## src/rtl/bp_resolve_queue.sv

```systemverilog
// In-order queue pairing branch predictions with resolutions to train the predictor.
// Optional resolved-outcome global history enabled by BP_RESOLVE_GHIST_EN.
module bp_resolve_queue #(
    parameter int DEPTH = 8,
    parameter int BR_W  = 1
) (
    input  logic            clk,
    input  logic            reset,
    input  logic            pred_valid,
    input  logic            pred_taken,
    input  logic [BR_W-1:0] pred_branch,
    input  logic            res_valid,
    input  logic            res_taken,
    output logic            upd_valid,
    output logic            upd_taken,
    output logic [BR_W-1:0] upd_branch,
    output logic            upd_mispredict,
    output logic            full,
    output logic            empty,
    output logic [31:0]     total_branches,
    output logic [31:0]     total_misses,
    output logic            err_overflow,
    output logic            err_underflow,
    output logic [3:0]      ghist
);

    localparam int AW = (DEPTH > 1) ? $clog2(DEPTH) : 1;
    localparam int CW = AW + 1;
    localparam logic [CW-1:0] FULL_CNT = CW'(DEPTH);
    localparam logic [31:0] SAT = 32'hFFFF_FFFF;

    logic [BR_W:0]   mem [DEPTH];
    logic [AW-1:0]   wr_ptr;
    logic [AW-1:0]   rd_ptr;
    logic [CW-1:0]   count;
    logic [31:0]     br_cnt;
    logic [31:0]     miss_cnt;
    logic            do_pop;
    logic            do_push;
    logic            head_taken;
    logic [BR_W-1:0] head_branch;
    logic            mis;

    assign empty      = (count == '0);
    assign full       = (count == FULL_CNT);
    assign do_pop     = res_valid && !empty;
    // A pop frees a slot on the same edge, so a full queue still accepts the push
    assign do_push    = pred_valid && (!full || do_pop);
    assign {head_taken, head_branch} = mem[rd_ptr];
    assign mis        = head_taken ^ res_taken;

    assign total_branches = br_cnt;
    assign total_misses   = miss_cnt;

    always_ff @(posedge clk) begin
        if (!reset && do_push) begin
            mem[wr_ptr] <= {pred_taken, pred_branch};
        end
    end

    always_ff @(posedge clk) begin
        if (reset) begin
            wr_ptr <= '0;
            rd_ptr <= '0;
            count  <= '0;
        end else begin
            if (do_push) wr_ptr <= wr_ptr + AW'(1);
            if (do_pop)  rd_ptr <= rd_ptr + AW'(1);
            unique case ({do_push, do_pop})
                2'b10:   count <= count + CW'(1);
                2'b01:   count <= count - CW'(1);
                default: count <= count;
            endcase
        end
    end

    always_ff @(posedge clk) begin
        if (reset) begin
            upd_valid      <= 1'b0;
            upd_taken      <= 1'b0;
            upd_branch     <= '0;
            upd_mispredict <= 1'b0;
            br_cnt         <= '0;
            miss_cnt       <= '0;
            err_overflow   <= 1'b0;
            err_underflow  <= 1'b0;
        end else begin
            upd_valid <= do_pop;
            if (do_pop) begin
                upd_taken      <= res_taken;
                upd_branch     <= head_branch;
                upd_mispredict <= mis;
                if (br_cnt != SAT) br_cnt <= br_cnt + 32'd1;
                if (mis && miss_cnt != SAT) miss_cnt <= miss_cnt + 32'd1;
            end
            if (pred_valid && full && !do_pop) err_overflow <= 1'b1;
            if (res_valid && empty) err_underflow <= 1'b1;
        end
    end

`ifdef BP_RESOLVE_GHIST_EN
    logic [3:0] ghist_q;

    always_ff @(posedge clk) begin
        if (reset) begin
            ghist_q <= '0;
        end else if (do_pop) begin
            ghist_q <= {ghist_q[2:0], res_taken};
        end
    end

    assign ghist = ghist_q;
`else
    assign ghist = 4'b0000;
`endif

endmodule

```

## config.mk

```make
export PLATFORM = asap7
export DESIGN_NAME = bp_resolve_queue
export DESIGN_NICKNAME = d
export VERILOG_FILES = /design/src/rtl/bp_resolve_queue.sv
export SDC_FILE = /design/constraint.sdc
export NUM_CORES = 1
export LEC_CHECK = 0
export ABC_AREA = 1
export BUFFER_PORTS_ARGS = -buffer_cell BUFx2_ASAP7_75t_R
export CAP_MARGIN = 10
export CORE_MARGIN = 1
export CORE_UTILIZATION = 53
export CORNER = WC
export DETAILED_ROUTE_END_ITERATION = 7
export PLACE_DENSITY = 0.75
export SYNTH_ARGS = -nofsm -noshare
export SYNTH_HDL_FRONTEND = slang
export SYNTH_SLANG_ARGS = --single-unit
```

## constraint.sdc

```tcl
# times in ps, capacitances in fF
create_clock -name clk -period 450 [get_ports clk]
set_clock_uncertainty 10 [all_clocks]
set_input_delay 45 -clock clk [delete_from_list [all_inputs] [get_ports clk]]
set_output_delay 45 -clock clk [all_outputs]
set_load 5 [all_outputs]
```

==> results of run 1 <==
-- path summary, 6_finish.rpt --
path | start | to
setup reg to reg | flip-flop | total_misses[21]
hold / removal | pred_branch | mem[0][0]
setup / recovery | flip-flop | total_misses[21]
hold reg to reg | mem[4][0] | mem[4][0]
-- routing by layer --
layer | track usage [%] | up-vias | part of all wire [%]
M7 | 0 | - | 0
M6 | 0 | 0 | 0
M5 | 1.83 | 0 | 2.3
M4 | 3.32 | 51 | 7.6
M3 | 20.5 | 242 | 52
M2 | 19.5 | 3390 | 38
M1 | - | 2679 | -
-- Yosys cell counts, types with 2 or more instances --
library cell / instances / area, sq um
NAND2x1: 103 / 9.01
INVx1: 101 / 4.42
DFFHQNx1: 99 / 28.9
NOR2x1: 79 / 6.91
OAI21x1: 62 / 7.23
AOI21x1: 61 / 7.12
AND2x2: 43 / 3.76
AND3x1: 40 / 3.50
XOR2x2: 27 / 4.33
AO21x1: 26 / 2.27
BUFx2: 24 / 1.75
OA21x2: 20 / 2.04
NAND3x1: 10 / 1.60
NOR2x2: 9 / 1.31
AND4x1: 7 / 0.714
NOR3x1: 6 / 0.962
OR3x1: 4 / 0.350
BUFx3: 3 / 0.262
INVx2: 3 / 0.175
NAND2x2: 3 / 0.437
BUFx6f: 2 / 0.292
-- area by class of cell --
type	count	area (sq um)	share of cell area (%)
Multi-Input combinational cell	506	53.7	49.9
Tie cell	4	0.175	0.163
Sequential cell	99	28.9	26.8
Inverter	104	4.67	4.34
Clock inverter	5	1.20	1.11
Tap cell	94	2.74	2.55
Timing Repair Buffer	191	14.8	13.8
Clock buffer	11	1.43	1.33
-- metrics by stage --
step,instance area [sq um],total power (uW),cells
2_1_floorplan,89.1,366,743
3_3_place_gp,102,393,974
3_5_place_dp,102,395,974
4_1_cts,106,524,1001
5_1_grt,108,545,1014
6_report,108,529,1014
-- sequential cells by signal, summed over array words and instances, names as in the netlist, named ones only --
register,flops
rd_ptr,3
upd_mispredict,1
upd_valid,1
total_branches,32
wr_ptr,3
upd_branch,1
err_underflow,1
err_overflow,1
upd_taken,1
total_misses,32
count,4
mem,16
-- repair_timing --
item                                    in CTS  in global routing
hold buffers                                 7                  1
pin swaps                                    2                 15
endpoints found under the setup margin      38                 50
hold endpoints to repair                    21                  1
resized for setup                            9                 21
setup buffers                                4                 12
-- power breakdown --
group	internal, uW	switching [uW]	total, uW
Combinational	65.7	87.8	155
Clock	54.9	78.7	134
Sequential	230	10.7	241
-- cell families after synthesis --
kind of cell,count (synthesis),synth area share [%]
other,1,0.0494
adder cells (fa/ha/maj),1,0.231
AND/OR/NAND/NOR,306,32.7
XOR/XNOR,28,5.07
flip-flops,99,32.6
AO/OA/AOI/OAI,171,21.4
buffers and inverters,134,7.92
-- worst max-delay path, stage by stage, from the launching register on --
cell	delay (ps)
DFFHQNx1	106
BUFx3	46
AND2x2	37
NOR2x1	21
OAI21x1	23
AOI21x1	20
OAI21x1	36
BUFx10	58
OAI21x1	30
AOI21x1	21
==> results.toml, run 1 <==
[place]
gp_congestion = 0.564
pre_cts_worst_setup_slack_ps = -10.8
port_buffers = 78
post-dp-hpwl_um = 1330

[cts]
cts_buffers = 9
clk_transition_reported_paths_ps = 48
cts_root_buffer = "BUFx4"
cts_tree = "done"
cts-root-to-sink-buffers = 2
insertion_delay_ps = 102
h-tree-depth = 3
clock_sinks = 99

[floorplanning]
width_of_the_die_um = 14.9
boundaryPins = 83
floorplan.die.height_um = 14.9
initial_utilization_pct = 54.3
rows = 47
die_area_sq_um = 223
core_area_sq_um = 163

[synthesis]
synth.yosys.seq_area_share_pct = 32.6
yosysWarnings = 1
post_synth.cell_area_avg_sq_um = 0.120
yosys_most_used_dff = "DFFHQNx1"
postSynthCellCount = 740
post_synth_design_cell_area_sq_um = 88.5
synth.distinct_cells = 29
async_reset_ff_share_pct = 0
synth_register_bits = 99

[critical_path]
worstSetupEndpointType = "flip-flop"
worstPathRequired_ps = 515
cp_data_arrival_time_ps = 518
worst-r2r-setup-slack_ps = -3
start_kind = "flip-flop"
reg2regPathDepth = 9
timing.critical_path.fanout_max = 31
crit_type = "reg -> reg"

[timing]
worst_slew_margin_rel_pct = 33.2
setup_tns_ps = -5.51
final-hold-violation-count = 0
final.setup.worst_slack_ps = -2.72
maximum_operating_frequency_ghz = 2.21
tightest_slew_ps = 214
fin_worst_hold_slack_ps = 7.24
finalWorstPathRequiredPeriod_ps = 453
rsz0062_at_grt = "true"
ratio_of_final_minimum_period_to_clock_period_pct = 101
max_transition_viols_final = 0
setup-violations-final = 5

[cells_and_area]
final_core_util_pct = 66.0
final_cell_mix = "171 x BUFx2, 99 x NAND2x1, 99 x DFFHQNx1, 97 x INVx1, 77 x NOR2x1"
flow.area_growth_from_synthesis_pct = 21.5
filler_cell_count = 866
antenna_cells_inserted = 0
drive_above_1_share_pct = 36.2
layout_commonest_cell = "BUFx2"
finish.net_count = 923

[route]
drt_first_iter_violations = 97
drtAntennaViolNets = 0
wire_per_inst_um = 1.69
wirelength_m2_um = 645
routed-via-count = 6362
routed_via_density = 6.27
drt_first_pass_iters = 4
m3RoutedLength_um = 896
routed_wirelength_um = 1710
residual_drc = 0
wl_m4_um = 130

[min_path]
worst_hold_path_type = "in -> reg"
min_delay_path_depth = 4

[power]
max_vdd_drop_mv = 2.06
static-leakage-power_uw = 1.42
power_density_nw_per_um2 = 4920

[global_routing]
vias_in_the_first_global_route = 6370
grt_first_pass_wirelength_um = 2800
grt_util_all_layers_pct = 9.38
grt.overflow.total = 0
grt_max_degree = 51

[job]
max_cap_viol_count = 0

[status]
run_status = "finished with violations"
violations = "negative setup slack"
No activity file was read; power rests on OpenSTA's default activity.
==> inputs of run 2 (changes only) <==
==> constraint.sdc (replaced) <==
# times in ps, capacitances in fF
create_clock -name clk -period 410 [get_ports clk]
set_clock_uncertainty 10 [all_clocks]
set_input_delay 41 -clock clk [delete_from_list [all_inputs] [get_ports clk]]
set_output_delay 41 -clock clk [all_outputs]
set_load 5 [all_outputs]
==> results.toml, run 2 (same netlist as run 1, synthesis figures left out) <==
[timing]
max_transition_viols_final = 0
rsz0062_at_grt = "true"
final-hold-violation-count = 0
tightest_slew_ps = 213
maximum_operating_frequency_ghz = 2.19
setup-violations-final = 60
ratio_of_final_minimum_period_to_clock_period_pct = 111
worst_slew_margin_rel_pct = 33.3
final.setup.worst_slack_ps = -45.6
finalWorstPathRequiredPeriod_ps = 456

[cts]
cts_buffers = 9
clk_transition_reported_paths_ps = 43
h-tree-depth = 3
cts_root_buffer = "BUFx4"
clock_sinks = 99
cts-root-to-sink-buffers = 2
cts_tree = "done"
insertion_delay_ps = 99

[route]
routed_wirelength_um = 1820
drt_first_iter_violations = 120
drt_first_pass_iters = 3
drtAntennaViolNets = 0
residual_drc = 0
routed_via_density = 6.21
wire_per_inst_um = 1.65
routed-via-count = 6854

[floorplanning]
floorplan.die.height_um = 14.9
core_area_sq_um = 163
width_of_the_die_um = 14.9
rows = 47
initial_utilization_pct = 54.3
die_area_sq_um = 223
boundaryPins = 83

[cells_and_area]
antenna_cells_inserted = 0
instances_no_fill = 1104
drive_above_1_share_pct = 46.4
finish.net_count = 1013
layout_commonest_cell = "BUFx2"
filler_cell_count = 787
final_core_util_pct = 73.5
final_cell_mix = "221 x BUFx2, 99 x DFFHQNx1, 94 x INVx1, 73 x NOR2x1, 62 x OAI21x1"
flow.area_growth_from_synthesis_pct = 35.4

[job]
max_cap_viol_count = 0

[global_routing]
grt_first_pass_wirelength_um = 2980
grt_util_all_layers_pct = 9.91
vias_in_the_first_global_route = 6828
grt.overflow.total = 0
grt_max_degree = 50

[min_path]
worst_hold_path_type = "in -> reg"

[place]
post-dp-hpwl_um = 1360
port_buffers = 78
dp.cells = 1048
gp_congestion = 0.552

[critical_path]
worstPathRequired_ps = 475
worst-r2r-setup-slack_ps = -46
regToRegEndpoint = "total_misses[28]"
timing.critical_path.fanout_max = 8
start_kind = "flip-flop"
crit_type = "reg -> reg"
worstSetupEndpointType = "flip-flop"
timing.critical_path.to = "total_misses[28]"
cp_data_arrival_time_ps = 520
reg2regPathDepth = 10

[status]
violations = "negative setup slack"
run_status = "finished with violations"

[power]
max_vdd_drop_mv = 2.32
static-leakage-power_uw = 1.74
power_density_nw_per_um2 = 5610
## run 2: metal layers
metal	global-route usage, %	routed length (um)	up-vias
M1	-	-	2860
M2	21.5	689	3660
M3	21.6	955	271
M4	2.09	120	63
M5	2.56	52	0
M6	0	0	0
M7	0	0	-
## run 2: repair_timing
item | CTS | global route
resized for setup | 47 | 46
endpoints found under the hold margin | 19 | 0
setup buffers | 20 | 16
cloned | 0 | 0
pin swaps | 49 | 42
setup endpoints to repair | 83 | 82
hold buffers | 7 | 0
## run 2: through the flow
step	hold slack, ps	power (uW)	setup WS [ps]	setup TNS [ps]	area (sq um)
final	9.07	672	-45.6	-1662	120
after global placement	66.4	456	-38.0	-1529	109
after detailed placement	66.5	459	-49.5	-1944	109
after global routing	4.97	689	-60.0	-2574	120
after floorplan	63.2	412	-57.4	-2588	90.9
after CTS	6.59	654	-45.6	-1410	116
## run 2: worst min path at each step
stage | endpoint | start | slack (ps) | cells after the start
after global routing | mem[2][0] | pred_branch | 5 | 3
after detailed placement | mem[6][0] | mem[6][0] | 66 | 1
final | mem[0][0] | pred_branch | 9 | 4
after global placement | mem[6][0] | mem[6][0] | 66 | 1
after CTS | mem[3][0] | pred_branch | 7 | 3
after floorplan | mem[6][0] | mem[6][0] | 63 | 1
## run 2: worst max-delay path, cell delays in order (launching register included)
cell and delay [ps]:
DFFHQNx1 100, BUFx3 48, AND2x2 39, NOR2x1 21, OAI21x1 19, AOI21x1 24
OAI21x1 29, NOR2x2 48, BUFx6f 52, OAI21x1 23, AOI21x1 19
## run 2: area by class of cell
class                           instances  area [sq um]  share of cell area [%]
Multi-Input combinational cell        506          56.6                    47.2
Sequential cell                        99          28.9                    24.1
Timing Repair Buffer                  281          23.9                    19.9
Inverter                              104          4.78                    3.99
Tap cell                               94          2.74                    2.29
Clock buffer                           15          2.71                    2.26
Tie cell                                4         0.175                   0.146
Clock inverter                          1         0.117                  0.0973
## run 2: where the power goes
part	switching, uW	total (uW)	internal [uW]
registers	10.9	264	252
logic	115	222	105
clock network	79.2	187	108
total	205	672	465
==> inputs of run 3 (changes only) <==
--- a/config.mk
+++ b/config.mk
@@ -13,6 +13,7 @@
 export CORNER = WC
 export DETAILED_ROUTE_END_ITERATION = 7
 export PLACE_DENSITY = 0.75
+export REMOVE_ABC_BUFFERS = 1
 export SYNTH_ARGS = -nofsm -noshare
 export SYNTH_HDL_FRONTEND = slang
 export SYNTH_SLANG_ARGS = --single-unit
==> results.toml, run 3 (same netlist as run 1, synthesis figures left out) <==
[route]
routed-via-count = 6818
routed.top_layer = "M5"
wl_m4_um = 149
drtAntennaViolNets = 0
routed_wirelength_um = 1800
wirelength_m2_um = 641
residual_drc = 0
routed_via_density = 6.22
m3RoutedLength_um = 969
drt_first_iter_violations = 109
drt_first_pass_iters = 4
wire_per_inst_um = 1.65

[timing]
max_transition_viols_final = 0
final-hold-violation-count = 0
rsz0062_at_grt = "true"
maximum_operating_frequency_ghz = 2.25
tightest_slew_ps = 170
ratio_of_final_minimum_period_to_clock_period_pct = 108
setup-violations-final = 71
finalWorstPathRequiredPeriod_ps = 445
worst_slew_margin_rel_pct = 47.0
final.setup.worst_slack_ps = -34.6

[place]
pre_cts_worst_setup_slack_ps = -41.4
post-dp-hpwl_um = 1390
port_buffers = 78
placement.cell_area_sq_um = 107
gp_congestion = 0.567
dp.cells = 1043

[cts]
cts_tree = "done"
clock_sinks = 99
cts_buffers = 9
h-tree-depth = 3
cts_root_buffer = "BUFx4"
cts-root-to-sink-buffers = 2
clk_transition_reported_paths_ps = 48
insertion_delay_ps = 101

[cells_and_area]
antenna_cells_inserted = 0
final_core_util_pct = 71.6
final_cell_mix = "221 x BUFx2, 99 x DFFHQNx1, 91 x INVx1, 86 x NAND2x1, 73 x NOR2x1"
finish.net_count = 1005
final-seq-area_sq_um = 28.9
layout_commonest_cell = "BUFx2"
drive_above_1_share_pct = 43.7
filler_cell_count = 843
instances_no_fill = 1096
flow.area_growth_from_synthesis_pct = 31.9
final_standard_cell_area_without_fillers_sq_um = 117
multiInputGateArea_sq_um = 55.2

[power]
power.share.switching_pct = 33.2
power.share.sequential_pct = 42.6
power_density_nw_per_um2 = 5310
static-leakage-power_uw = 1.67
combinationalPowerShare_pct = 33.6
net-switching-power_uw = 206
max_vdd_drop_mv = 2.87
clockPowerShare_pct = 23.8
internal-power_uw = 412

[job]
max_cap_viol_count = 0

[critical_path]
worst-r2r-setup-slack_ps = -35
timing.critical_path.fanout_max = 6
cp_data_arrival_time_ps = 514
start_kind = "flip-flop"
regToRegEndpoint = "total_misses[0]"
worstPathRequired_ps = 479
crit_type = "reg -> reg"
timing.critical_path.to = "total_misses[0]"
reg2regPathDepth = 11
worstSetupEndpointType = "flip-flop"

[global_routing]
vias_in_the_first_global_route = 6686
grt_max_degree = 39
grt_first_pass_wirelength_um = 2970
grt.overflow.total = 0
grt_util_all_layers_pct = 10.0

[status]
violations = "negative setup slack"
run_status = "finished with violations"

[floorplanning]
width_of_the_die_um = 14.9
core_area_sq_um = 163
rows = 47
floorplan.die.height_um = 14.9
initial_utilization_pct = 54.3
boundaryPins = 83
die_area_sq_um = 223

[min_path]
worst_hold_path_type = "in -> reg"
==> run 3: worst min path at each step <==
| stage | startpoint | cells after the start | end |
|---|---|---|---|
| finish | reset | 5 | total_misses[0] |
| global route | res_valid | 4 | err_underflow |
| CTS | pred_taken | 3 | mem[3][1] |
| detailed placement | mem[6][0] | 1 | mem[6][0] |
| global placement | mem[0][0] | 1 | mem[0][0] |
| floorplan | reset | 1 | total_branches[15] |
==> run 3: power by group through the flow <==
stage                     clock network, uW  logic, uW  registers (uW)
final                                   147        208             264
after global routing                    155        217             265
after CTS                               149        194             264
after detailed placement                  0        171             274
after global placement                    0        169             274
after floorplan                           0        112             275
==> run 3: area by class of cell <==
class	instances	share of cell area [%]
Tap cell	94	2.35
Inverter	104	4.08
Tie cell	4	0.150
Multi-Input combinational cell	506	47.3
Timing Repair Buffer	273	19.3
Clock buffer	11	1.26
Sequential cell	99	24.7
Clock inverter	5	0.849
==> run 3: critical path: stages (launching register included) <==
cell	delay (ps)
DFFHQNx1	95
BUFx3	43
INVx4	18
NAND2x2	15
AND2x2	34
OAI21x1	20
AOI21x1	20
OAI21x1	38
NOR2x2	42
BUFx6f	41
AND2x4	30
NOR2x1	15
==> run 3: repair_timing <==
item / 4_1_cts / 5_1_grt
setup buffers: 16 / 12
endpoints found under the hold margin: 20 / 2
gates cloned: 0 / 1
hold buffers: 8 / 1
setup endpoints to repair: 84 / 91
pin swaps: 36 / 31
gates resized for setup: 61 / 41
==> run 3: per-stage QoR <==
stage          TNS [ps]  hold slack [ps]  power [uW]
3_5_place_dp      -1635             66.8         445
3_3_place_gp      -1341             66.8         443
5_1_grt           -2320             2.49         637
4_1_cts           -1171            0.985         607
6_report          -1237             7.34         620
2_1_floorplan    -18537             22.3         387
==> run 3: metal layers <==
| layer | vias up | global-route usage (%) |
|---|---|---|
| M1 | 2844 | - |
| M2 | 3608 | 20.5 |
| M3 | 302 | 22.4 |
| M4 | 64 | 3.19 |
| M5 | 0 | 2.05 |
| M6 | 0 | 0 |
| M7 | - | 0 |
